$ cat src/rtl/keypad_scan_ctrl.sv
// keypad_scan_ctrl: 4x4 active-low keypad scanner. It debounces each key over
// consecutive scans and queues confirmed presses in a 4-deep code FIFO.
module keypad_key_cell #(
  parameter int DEBOUNCE = 8
) (
  input  logic clk,
  input  logic rst,
  input  logic en,
  input  logic s,
  output logic push
);
  logic       p;
  logic [3:0] c;
  logic       hit;

  assign hit  = ({1'b0, c} + 5'd1) == 5'(DEBOUNCE);
  // Only the press edge of a confirmed change becomes an event.
  assign push = en && (s != p) && hit && s;

  always_ff @(posedge clk or posedge rst) begin
    if (rst) begin
      p <= 1'b0;
      c <= '0;
    end else if (en) begin
      if (s == p) begin
        c <= '0;
      end else if (hit) begin
        p <= s;
        c <= '0;
      end else begin
        c <= c + 4'd1;
      end
    end
  end
endmodule

module keypad_scan_ctrl #(
  parameter int DWELL    = 16,
  parameter int DEBOUNCE = 8
) (
  input  logic       clk,
  input  logic       rst,
  output logic [3:0] row_n,
  input  logic [3:0] col_n,
  output logic       key_valid,
  output logic [3:0] key_code,
  input  logic       key_ready,
  output logic       overflow
);
  localparam logic [7:0] T_LAST = 8'(DWELL - 1);
  localparam logic [7:0] T_SAMP = 8'(DWELL - 5);
  localparam logic [7:0] T_EVAL = 8'(DWELL - 4);

  logic [1:0]  r;
  logic [7:0]  t;
  logic [3:0]  meta, sync_col, samp;
  logic        eval_en;
  logic [1:0]  k;
  logic [3:0]  idx;
  logic [15:0] push_vec;
  logic        push_req;

  always_ff @(posedge clk or posedge rst) begin
    if (rst) begin
      r <= '0;
      t <= '0;
    end else if (t == T_LAST) begin
      t <= '0;
      r <= r + 2'd1;
    end else begin
      t <= t + 8'd1;
    end
  end

  assign row_n = ~(4'b0001 << r);

  always_ff @(posedge clk or posedge rst) begin
    if (rst) begin
      meta     <= 4'hF;
      sync_col <= 4'hF;
      samp     <= '0;
    end else begin
      meta     <= col_n;
      sync_col <= meta;
      if (t == T_SAMP) samp <= ~sync_col;
    end
  end

  // The last four dwell cycles of each row evaluate its keys, one column per cycle.
  assign eval_en = (t >= T_EVAL);
  assign k       = 2'(t - T_EVAL);
  assign idx     = {r, k};

  generate
    for (genvar i = 0; i < 16; i++) begin : g_key
      keypad_key_cell #(.DEBOUNCE(DEBOUNCE)) u_cell (
        .clk  (clk),
        .rst  (rst),
        .en   (eval_en && (idx == 4'(i))),
        .s    (samp[i % 4]),
        .push (push_vec[i])
      );
    end
  endgenerate

  assign push_req = |push_vec;

  logic [3:0] mem [4];
  logic [1:0] rd_ptr, wr_ptr;
  logic [2:0] count;
  logic       pop, push_ok;

  assign pop     = key_valid && key_ready;
  assign push_ok = push_req && ((count != 3'd4) || pop);

  always_ff @(posedge clk or posedge rst) begin
    if (rst) begin
      rd_ptr   <= '0;
      wr_ptr   <= '0;
      count    <= '0;
      overflow <= 1'b0;
      for (int i = 0; i < 4; i++) mem[i] <= '0;
    end else begin
      if (push_ok) begin
        mem[wr_ptr] <= idx;
        wr_ptr      <= wr_ptr + 2'd1;
      end
      if (pop) rd_ptr <= rd_ptr + 2'd1;
      if (push_req && !push_ok) overflow <= 1'b1;
      count <= count + {2'b00, push_ok} - {2'b00, pop};
    end
  end

  assign key_valid = (count != 3'd0);
  // When empty, the slot behind the read pointer is the last code shown.
  assign key_code  = key_valid ? mem[rd_ptr] : mem[rd_ptr - 2'd1];
endmodule

$ cat config.mk
export PLATFORM = ihp-sg13g2
export DESIGN_NAME = keypad_scan_ctrl
export DESIGN_NICKNAME = d
export VERILOG_FILES = /design/src/rtl/keypad_scan_ctrl.sv
export SDC_FILE = /design/constraint.sdc
export NUM_CORES = 1
export LEC_CHECK = 0
export BUFFER_PORTS_ARGS = -buffer_cell sg13g2_buf_2
export CELL_PAD_IN_SITES_DETAIL_PLACEMENT = 1
export CELL_PAD_IN_SITES_GLOBAL_PLACEMENT = 2
export CORE_MARGIN = 20
export CORE_UTILIZATION = 44
export DETAILED_ROUTE_END_ITERATION = 16
export MAX_ROUTING_LAYER = Metal4
export PLACE_DENSITY_LB_ADDON = 0.05
export SYNTH_ARGS = -nofsm -noshare
export SYNTH_HDL_FRONTEND = slang
export SYNTH_SLANG_ARGS = --single-unit
$ cat constraint.sdc
create_clock -name clk -period 3.97 [get_ports clk]
set_input_delay 1.191 -clock clk [delete_from_list [all_inputs] [get_ports clk]]
set_output_delay 1.191 -clock clk [all_outputs]
set_load 0.01 [all_outputs]
==> results_dict.tcl, run 1 <==
set metrics [dict create \
    status "finished, violations left" \
    violations "fanout limit" \
    dp_cells 634 \
    crit_chain "nor3_1 -> mux2_1 -> buf_2" \
    final_cell_mix "dfrbpq_1, o21ai_1, nand2_1" \
    worst_pin_slew_ns 0.761 \
    wl_metal4_um 173 \
    io_buffers 16 \
    cts_resized 0 \
    die_x_um 203 \
    tns_ns 0 \
    drive_above_1_share 0.127 \
    pre_cts_ws_ns 1.61 \
    ant_nets 0 \
    slew_headroom 0.696 \
    hold_violations 0 \
    clk_path_buf_depth 3 \
    skew_ns 0.00801 \
    totalWireLength_um 19700 \
    core_mm2 0.0258 \
    start_kind "flip-flop" \
    multiInputGateArea_mm2 0.00476 \
    cpPeakStageDelay_ns 0.40 \
    rows 42 \
    grt-ovfl-total 0 \
    drv_fanout 1 \
    numCtsBuffers 49 \
    cp.required_ns 2.78 \
    drc 0 \
    power_density_mw_per_mm2 280 \
    cts.clk_slew.worst_paths_ns 0.02 \
    finalSetupViolCount 0 \
    place_area_mm2 0.0115 \
    ys_types 40 \
    tap-cell-count 0 \
    io_pins 17 \
    nets 692 \
    fin_cells 685 \
    fp.dieH_um 203 \
    p_leak_nw 828 \
    critPathTopFamily "simple AND/OR/NAND/NOR gates" \
    cp_max_fo 8 \
    grt_pass1_vias 4975 \
    start_util 0.453 \
    fill_cells 1630 \
    r2r_cells 9 \
    place_hpwl_um 14100 \
    grt_max_degree 17 \
    clock-sinks 126 \
    ir_drop_v 0.00886 \
    synth_nets 628 \
    viasPerCell 6.70 \
    cts_tree "done" \
    rsz0062_at_grt "false" \
    final_common_cell "dfrbpq_1" \
    ys_seq_elements 126 \
    synthCells 621 \
    min_path_cells 0 \
    cts_setup_buffers 0 \
    post-route-min-period_ns 2.54 \
    cp.depth 3 \
    drv_slew 0 \
    cts-root-buf "buf_8" \
    clock_latency_ns 0.37 \
    antenna_found_initial 0 \
    vias 4587 \
    maxCapViolations 0 \
    critPathKind "flip-flop to output pin" \
    first_iter_violations 162 \
    worstSetupEndpointType "output pin" \
    cts_hold_buf 0 \
    path_buf_inv 1 \
    cp.arrival_ns 1.35 \
    dieArea_mm2 0.0413 \
    place.gp.congestion 0.576 \
    firstDrtPassIters 4 \
    grt_pass1_wl_um 32000 \
    htree_levels 5 \
    num_antenna_cells 0 \
    dr_wl_metal3_um 8720 \
    max_clock_freq_mhz 394 \
    fin_ws_ns 1.43 \
    fin_crit_sh 0.640 \
    synthToLayoutAreaGrowth_pct 11.4 \
    synth_area_per_cell_um2 18.9 \
    grt_usage 0.0910 \
    worst_path_max_delay_cell "nor3_1" \
    avgRoutedWirePerCell_um 28.7 \
    synthesis.area_mm2 0.0117 \
    ys_seq_area_frac 0.527 \
    hp-class "flip-flop to flip-flop" \
    postLayoutCellArea_mm2 0.0130 \
    layout.area.seq_mm2 0.00617 \
    ys_warn_count 1 \
    wl_metal2_um 10800 \
]
[layout make-up]
class / instances / share of cell area
clock buffer: 49 / 0.115
sequential: 126 / 0.473
inverter: 32 / 0.0152
clock inverter: 2 / 0.000834
multi-input combinational: 424 / 0.364
timing repair buffer: 52 / 0.0313
[registers in the layout, indices dropped and copies added (netlist names)]
signal,count
sync_col,4
g_key.u_cell.p,16
mem,16
count,3
meta,4
samp,4
g_key.u_cell.c,64
r,2
overflow,1
rd_ptr,2
wr_ptr,2
t,8
[report_power, final]
part | internal, mW | switching [mW] | total [mW]
logic | 0.127 | 0.0848 | 0.212
clock network | 1.19 | 0.478 | 1.67
registers | 1.74 | 0.0216 | 1.77
[layer usage]
layer / global-route usage / vias up / share of wire
Metal3: 0.107 / 42 / 0.44
Metal5: - / - / 0
Metal4: 0 / 0 / 0.0088
Metal2: 0.162 / 2144 / 0.55
Metal1: - / 2401 / -
[per-stage QoR]
step           utilization  hold WS, ns  total power, mW
5_1_grt              0.505        0.186             3.75
4_1_cts              0.505        0.189             3.67
2_1_floorplan            -        0.184             1.97
6_report             0.505        0.191             3.65
3_5_place_dp         0.446        0.189             1.99
3_3_place_gp         0.446        0.186             1.99
[logic make-up after synthesis]
kind of cell | share of synthesized area
DFF | 0.527
muxes | 0.0973
xor gates and xnor gates | 0.0372
AOI/OAI and AO/OA | 0.0937
and+or+nand+nor | 0.178
buffers and inverters | 0.0669
[worst register-to-register path, delay by kind of cell (launching register included)]
kind                   cells  stage delay, ns
AND/OR/NAND/NOR            5            0.76
AO/OA/AOI/OAI              1            0.36
XOR/XNOR                   1            0.30
buffers and inverters      1            0.22
multiplexers               1            0.17
flip-flops                 1            0.22
[cells in the mapped netlist (all sizes together)]
library cell	number	area share
a21o	5	0.0056
a21oi	35	0.028
a221oi	1	0.0012
a22oi	3	0.0028
and2	3	0.0023
and3	4	0.0043
and4	1	0.0012
buf	39	0.050
dfrbpq	126	0.53
inv	32	0.017
mux2	46	0.071
mux4	8	0.026
nand2	52	0.033
nand2b	18	0.014
nand3	38	0.029
nand3b	8	0.0087
nand4	8	0.0074
nor2	26	0.016
nor2b	21	0.017
nor3	21	0.019
nor4	19	0.020
o21ai	73	0.057
or2	1	0.00077
or4	3	0.0037
xnor2	23	0.029
xor2	7	0.0087
[worst paths after layout]
| check | startpoint | endpoint | slack (ns) |
|---|---|---|---|
| hold / removal | meta[0] | sync_col[0] | 0.19 |
| setup / recovery | count[1] | key_code[2] | 1.43 |
| setup reg to reg | samp[0] | mem[15] | 1.82 |
| max in group asynchronous | rst | g_key[8].u_cell.c[1] | 2.01 |
| min in group asynchronous | rst | g_key[10].u_cell.p | 1.21 |
| hold reg to reg | meta[0] | sync_col[0] | 0.19 |
Note: power is estimated with default switching activity, not from simulation.
==> inputs of run 2 (changes only) <==
--- a/config.mk
+++ b/config.mk
@@ -5,11 +5,12 @@
 export SDC_FILE = /design/constraint.sdc
 export NUM_CORES = 1
 export LEC_CHECK = 0
+export ABC_AREA = 1
 export BUFFER_PORTS_ARGS = -buffer_cell sg13g2_buf_2
 export CELL_PAD_IN_SITES_DETAIL_PLACEMENT = 1
 export CELL_PAD_IN_SITES_GLOBAL_PLACEMENT = 2
 export CORE_MARGIN = 20
-export CORE_UTILIZATION = 44
+export CORE_UTILIZATION = 38
 export DETAILED_ROUTE_END_ITERATION = 16
 export MAX_ROUTING_LAYER = Metal4
 export PLACE_DENSITY_LB_ADDON = 0.05
==> constraint.sdc (replaced) <==
create_clock -name clk -period 2.3 [get_ports clk]
set_input_delay 0.69 -clock clk [delete_from_list [all_inputs] [get_ports clk]]
set_output_delay 0.69 -clock clk [all_outputs]
set_load 0.01 [all_outputs]
==> run 2 against run 1 <==
Compared with the run above:
- critical path type unchanged
- largest cell class unchanged
- combinational power is 62% higher
- the flow still finishes with violations (fanout limit)
- total power is 72% higher
- global-route usage is 1.2 points lower
- largest power group unchanged
==> results_dict.tcl, run 2 <==
set metrics [dict create \
    synthesis.area_mm2 0.0110 \
    final_common_cell "dfrbpq_1" \
    final_cell_mix "dfrbpq_1, inv_1, nor2_1" \
    largest_reg_flops 64 \
    drive_above_1_share 0.154 \
    worst_pin_slew_ns 0.367 \
    firstDrtPassIters 4 \
    cp.required_ns 1.61 \
    grt-ovfl-total 0 \
    core_mm2 0.0283 \
    highest_layer "Metal4" \
    cp_max_fo 8 \
    slew_headroom 0.854 \
    synth-main-ff-cell "dfrbpq_1" \
    clock-sinks 126 \
    finalSetupViolCount 0 \
    fin_ws_ns 0.220 \
    ys_seq_area_frac 0.560 \
    viasPerCell 5.93 \
    ys_warn_count 1 \
    p_leak_nw 978 \
    max_clock_freq_mhz 481 \
    io_pins 17 \
    violations "fanout limit" \
    top_register "g_key.u_cell.c" \
    grt_pass1_vias 4971 \
    hp-class "flip-flop to flip-flop" \
    grt_usage 0.0791 \
    ys_types 32 \
    synth_xor_area_frac 0.0368 \
    cts_setup_buffers 0 \
    hold_violations 0 \
    worstSetupEndpointType "output pin" \
    synthToLayoutAreaGrowth_pct 15.6 \
    yosys-top-cells-count "dfrbpq_1, inv_1, nor2_1" \
    die_x_um 210 \
    clock_latency_ns 0.37 \
    cts_tree "done" \
    synth_area_per_cell_um2 16.6 \
    start_kind "flip-flop" \
    grt_pass1_wl_um 30000 \
    avgRoutedWirePerCell_um 23.9 \
    vias 4456 \
    power_density_mw_per_mm2 492 \
    io_buffers 16 \
    drc 0 \
    place.gp.congestion 0.581 \
    pre_cts_ws_ns 0.319 \
    power_mw 6.28 \
    critPathKind "flip-flop to output pin" \
    first_iter_violations 123 \
    num_antenna_cells 0 \
    dr_wl_metal3_um 7850 \
    reg_top3 "g_key.u_cell.c x64, g_key.u_cell.p x16, mem x16" \
    dieArea_mm2 0.0443 \
    wl_metal4_um 67 \
    cts-root-buf "buf_8" \
    yosysTopAreaCellShare 0.560 \
    synth_compound_area_frac 0.0908 \
    status "finished, violations left" \
    fin_crit_sh 0.904 \
    fp.dieH_um 210 \
    maxCapViolations 0 \
    ant_nets 0 \
    tns_ns 0 \
    drv_slew 0 \
    ir_drop_v 0.00844 \
    grt_max_degree 17 \
    yosysMostFrequentCell "dfrbpq_1" \
    totalWireLength_um 17900 \
    place_hpwl_um 13500 \
    numCtsBuffers 49 \
    synth-simple-area-share 0.208 \
    drv_fanout 1 \
    hold_slack_ns 0.190 \
    cp.arrival_ns 1.39 \
    synth_mux_area_frac 0.0331 \
    skew_ns 0.00439 \
    antenna_found_initial 0 \
    synth_comb_area_leader "simple AND/OR/NAND/NOR gates" \
    tap-cell-count 0 \
    wl_metal2_um 10000 \
    synth_top_area_cell "dfrbpq_1" \
    synthCells 665 \
    cts_hold_buf 0 \
    start_util 0.390 \
    post-route-min-period_ns 2.08 \
    rows 44 \
    ys_seq_elements 126 \
    htree_levels 5 \
    synth_nets 672 \
    nets 758 \
    cts.clk_slew.worst_paths_ns 0.02 \
    synth_area_leaders "dfrbpq_1, nor2_1, inv_1" \
    clk_path_buf_depth 3 \
    rsz0062_at_grt "false" \
]
run 2: cell types whose count changed in the layout (fill, tap and decap cells not counted), sizes merged, moves of 9 or more:
cell / change
a21o: +10
a21oi: +20
inv: +74
mux2: -26
nand2: +25
nand2b: -11
nor2: +70
nor2b: -13
nor3: +15
nor4: -18
o21ai: -47
xnor2: -11
xor2: +9
run 2: layout make-up:
class / instances / area [µm²]
Inverter: 106 / 599
Clock buffer: 49 / 1500
Clock inverter: 2 / 10.9
Fill cell: 1897 / 15500
Timing Repair Buffer: 47 / 401
Sequential cell: 126 / 6170
Multi-Input combinational cell: 421 / 4070
run 2: worst paths after layout:
kind / start / endpoint / slack (ns) / cells after the start
setup reg to reg: t[2] / mem[10] / 0.34 / 16
hold / removal: meta[2] / sync_col[2] / 0.19 / 0
setup / recovery: rd_ptr[1] / key_code[1] / 0.22 / 7
min in group asynchronous: rst / mem[13] / 0.69 / 3
hold reg to reg: meta[2] / sync_col[2] / 0.19 / 0
max in group asynchronous: rst / g_key[9].u_cell.c[0] / 1.18 / 5
run 2: what timing repair did:
action | in CTS | in global routing
endpoints found under the setup margin | 0 | 2
gates resized for setup | 0 | 1
endpoints found under the hold margin | 0 | 0
run 2: cells by family after synthesis:
group	after synthesis
flops	126
simple gates	270
xor+xnor	28
compound gates	103
buf+inv	118
mux	20
run 2: critical path: stages (launching register included):
cell	delay, ns
dfrbpq_1	0.21
inv_1	0.14
nor2_2	0.17
inv_1	0.14
nand2_1	0.07
a21oi_1	0.07
a21o_1	0.12
buf_2	0.09
run 2: routing by layer:
metal / track usage / vias up
Metal2: 0.142 / 2021
Metal1: - / 2419
Metal5: - / -
Metal3: 0.0917 / 16
Metal4: 0 / 0
run 2: metrics by stage:
step                utilization  instance area [µm²]  instances
floorplan                     -                11000        665
global placement          0.398                11200        700
detailed placement        0.398                11200        700
CTS                       0.451                12800        751
global route              0.451                12800        751
finish                    0.451                12800        751
run 2: report_power, final:
part / switching [mW] / internal, mW / total (mW)
sequential: 0.0421 / 3.03 / 3.07
combinational: 0.219 / 0.125 / 0.344
clock: 0.804 / 2.06 / 2.86
==> inputs of run 3 (changes only) <==
--- a/config.mk
+++ b/config.mk
@@ -5,12 +5,11 @@
 export SDC_FILE = /design/constraint.sdc
 export NUM_CORES = 1
 export LEC_CHECK = 0
-export ABC_AREA = 1
 export BUFFER_PORTS_ARGS = -buffer_cell sg13g2_buf_2
 export CELL_PAD_IN_SITES_DETAIL_PLACEMENT = 1
 export CELL_PAD_IN_SITES_GLOBAL_PLACEMENT = 2
 export CORE_MARGIN = 20
-export CORE_UTILIZATION = 38
+export CORE_UTILIZATION = 40
 export DETAILED_ROUTE_END_ITERATION = 16
 export MAX_ROUTING_LAYER = Metal4
 export PLACE_DENSITY_LB_ADDON = 0.05
==> run 3 against run 2 <==
Compared with the run above:
- the flow still finishes with violations (fanout limit)
- clock-buffer cell count is the same
- non-clock buffer count grew 12
- first-iteration DRC count grew 48%
- total power grew 0.30%
- clock skew grew 0.0024 ns
- sequential share of layout area shrank 1.3 points
- worst hold slack is essentially flat
- critical path type unchanged
- largest cell class unchanged
==> results_dict.tcl, run 3 (synthesis gave the netlist of run 1 again) <==
set metrics [dict create \
    status "finished, violations left" \
    violations "fanout limit" \
    place_hpwl_um 14500 \
    num_antenna_cells 0 \
    maxCapViolations 0 \
    viasPerCell 6.60 \
    start_kind "flip-flop" \
    first_iter_violations 182 \
    fin_crit_sh 0.900 \
    final_common_cell "dfrbpq_1" \
    drive_above_1_share 0.129 \
    post-route-min-period_ns 2.07 \
    worst_pin_slew_ns 0.493 \
    die_x_um 211 \
    dr_wl_metal3_um 9000 \
    grt_pass1_wl_um 32500 \
    cts_setup_buffers 0 \
    avgRoutedWirePerCell_um 29.1 \
    hp-class "flip-flop to flip-flop" \
    finalSetupViolCount 0 \
    critPathKind "flip-flop to output pin" \
    worstSetupEndpointType "output pin" \
    final_cell_mix "dfrbpq_1, o21ai_1, nand2_1" \
    min_path_cells 0 \
    io_pins 17 \
    largest_reg_flops 64 \
    drc 0 \
    clk_path_buf_depth 3 \
    ant_nets 0 \
    swShare 0.160 \
    cts_resized 0 \
    clock-sinks 126 \
    grt_max_degree 17 \
    pwr-share-clk 0.457 \
    cp.arrival_ns 1.38 \
    wl_metal2_um 11100 \
    reg_top3 "g_key.u_cell.c x64, g_key.u_cell.p x16, mem x16" \
    p_leak_nw 987 \
    cp_max_fo 8 \
    post-route-util 0.461 \
    slew_headroom 0.803 \
    fp.dieH_um 211 \
    max_clock_freq_mhz 483 \
    antenna_found_initial 0 \
    drv_slew 0 \
    vias 4567 \
    grt_usage 0.0867 \
    cts.clk_slew.worst_paths_ns 0.02 \
    grt_pass1_vias 4949 \
    tap-cell-count 0 \
    cts_hold_buf 0 \
    rows 44 \
    intPower_mw 5.29 \
    seqPwrFrac 0.488 \
    crit_chain "nor3_1 -> mux2_1 -> buf_2" \
    ir_drop_v 0.0124 \
    io_buffers 16 \
    cts-root-buf "buf_8" \
    nets 699 \
    skew_ns 0.00682 \
    tns_ns 0 \
    dp_cells 641 \
    cp.required_ns 1.61 \
    firstDrtPassIters 4 \
    power_density_mw_per_mm2 481 \
    totalWireLength_um 20100 \
    clock_latency_ns 0.37 \
    cpPeakStageDelay_ns 0.43 \
    drv_fanout 1 \
    p_comb_frac 0.055 \
    core_mm2 0.0284 \
    start_util 0.412 \
    rsz0062_at_grt "false" \
    synthToLayoutAreaGrowth_pct 11.9 \
    worst_path_max_delay_cell "nor3_1" \
    fin_cells 692 \
    hold_violations 0 \
    place.gp.congestion 0.581 \
    top_register "g_key.u_cell.c" \
    grt-ovfl-total 0 \
    wl_metal4_um 49 \
    numCtsBuffers 49 \
    cts_tree "done" \
    htree_levels 5 \
    dieArea_mm2 0.0446 \
    ff2ff_setup_slack_ns 0.28 \
    netSwitchingPower_mw 1.01 \
    r2r_cells 9 \
]
[run 3: cell count changes in the layout (fill, tap and decap cells not counted), sizes merged, moves of 12 or more]
cell	before	now
nor3	36	21
nor4	1	19
nand2	77	52
inv	108	34
nor2	96	26
mux2	20	46
buf	96	108
a21oi	55	35
o21ai	26	73
nor2b	8	21
[run 3: per-stage QoR]
step | hold slack, ns | cell area, µm² | power [mW] | setup WS [ns]
after CTS | 0.191 | 13100 | 6.33 | 0.175
after global routing | 0.196 | 13100 | 6.48 | 0.0632
after detailed placement | 0.185 | 11600 | 3.44 | 0.269
after global placement | 0.186 | 11600 | 3.43 | 0.360
after floorplan | 0.184 | 11700 | 3.38 | 0.298
final | 0.191 | 13100 | 6.30 | 0.230
[run 3: worst max-delay path: cells and delay by family, from the launching register on]
kind | cells | cell delay (ns)
simple gates | 1 | 0.43
mux | 1 | 0.26
flops | 1 | 0.23
buf+inv | 1 | 0.09
[run 3: layer usage]
metal | vias to the layer above | global-route usage | share of wire
Metal4 | 0 | 0 | 0.0024
Metal2 | 2120 | 0.155 | 0.55
Metal1 | 2427 | - | -
Metal3 | 20 | 0.101 | 0.45
Metal5 | - | - | 0
[run 3: layout make-up]
type	instances	area, µm²
clock buffers	49	1500
clock inverters	2	10.9
fillers	1817	15300
inverters	32	200
multi-input cells	424	4760
flip-flops and latches	126	6170
repair buffers	59	461
[run 3: power by group through the flow]
stage,logic [mW],registers (mW),clock network (mW)
final,0.346,3.07,2.88
after global routing,0.370,3.08,3.03
after CTS,0.349,3.07,2.91
after detailed placement,0.347,3.09,0
after global placement,0.342,3.09,0
after floorplan,0.338,3.05,0
[run 3: worst paths after layout]
path                               start                   end
worst max register to register      r[0]                mem[6]
worst max-delay path            count[1]           key_code[3]
worst min register to register   meta[1]           sync_col[1]
worst min-delay path             meta[1]           sync_col[1]
max in group asynchronous            rst  g_key[9].u_cell.c[1]
min in group asynchronous            rst  g_key[4].u_cell.c[1]
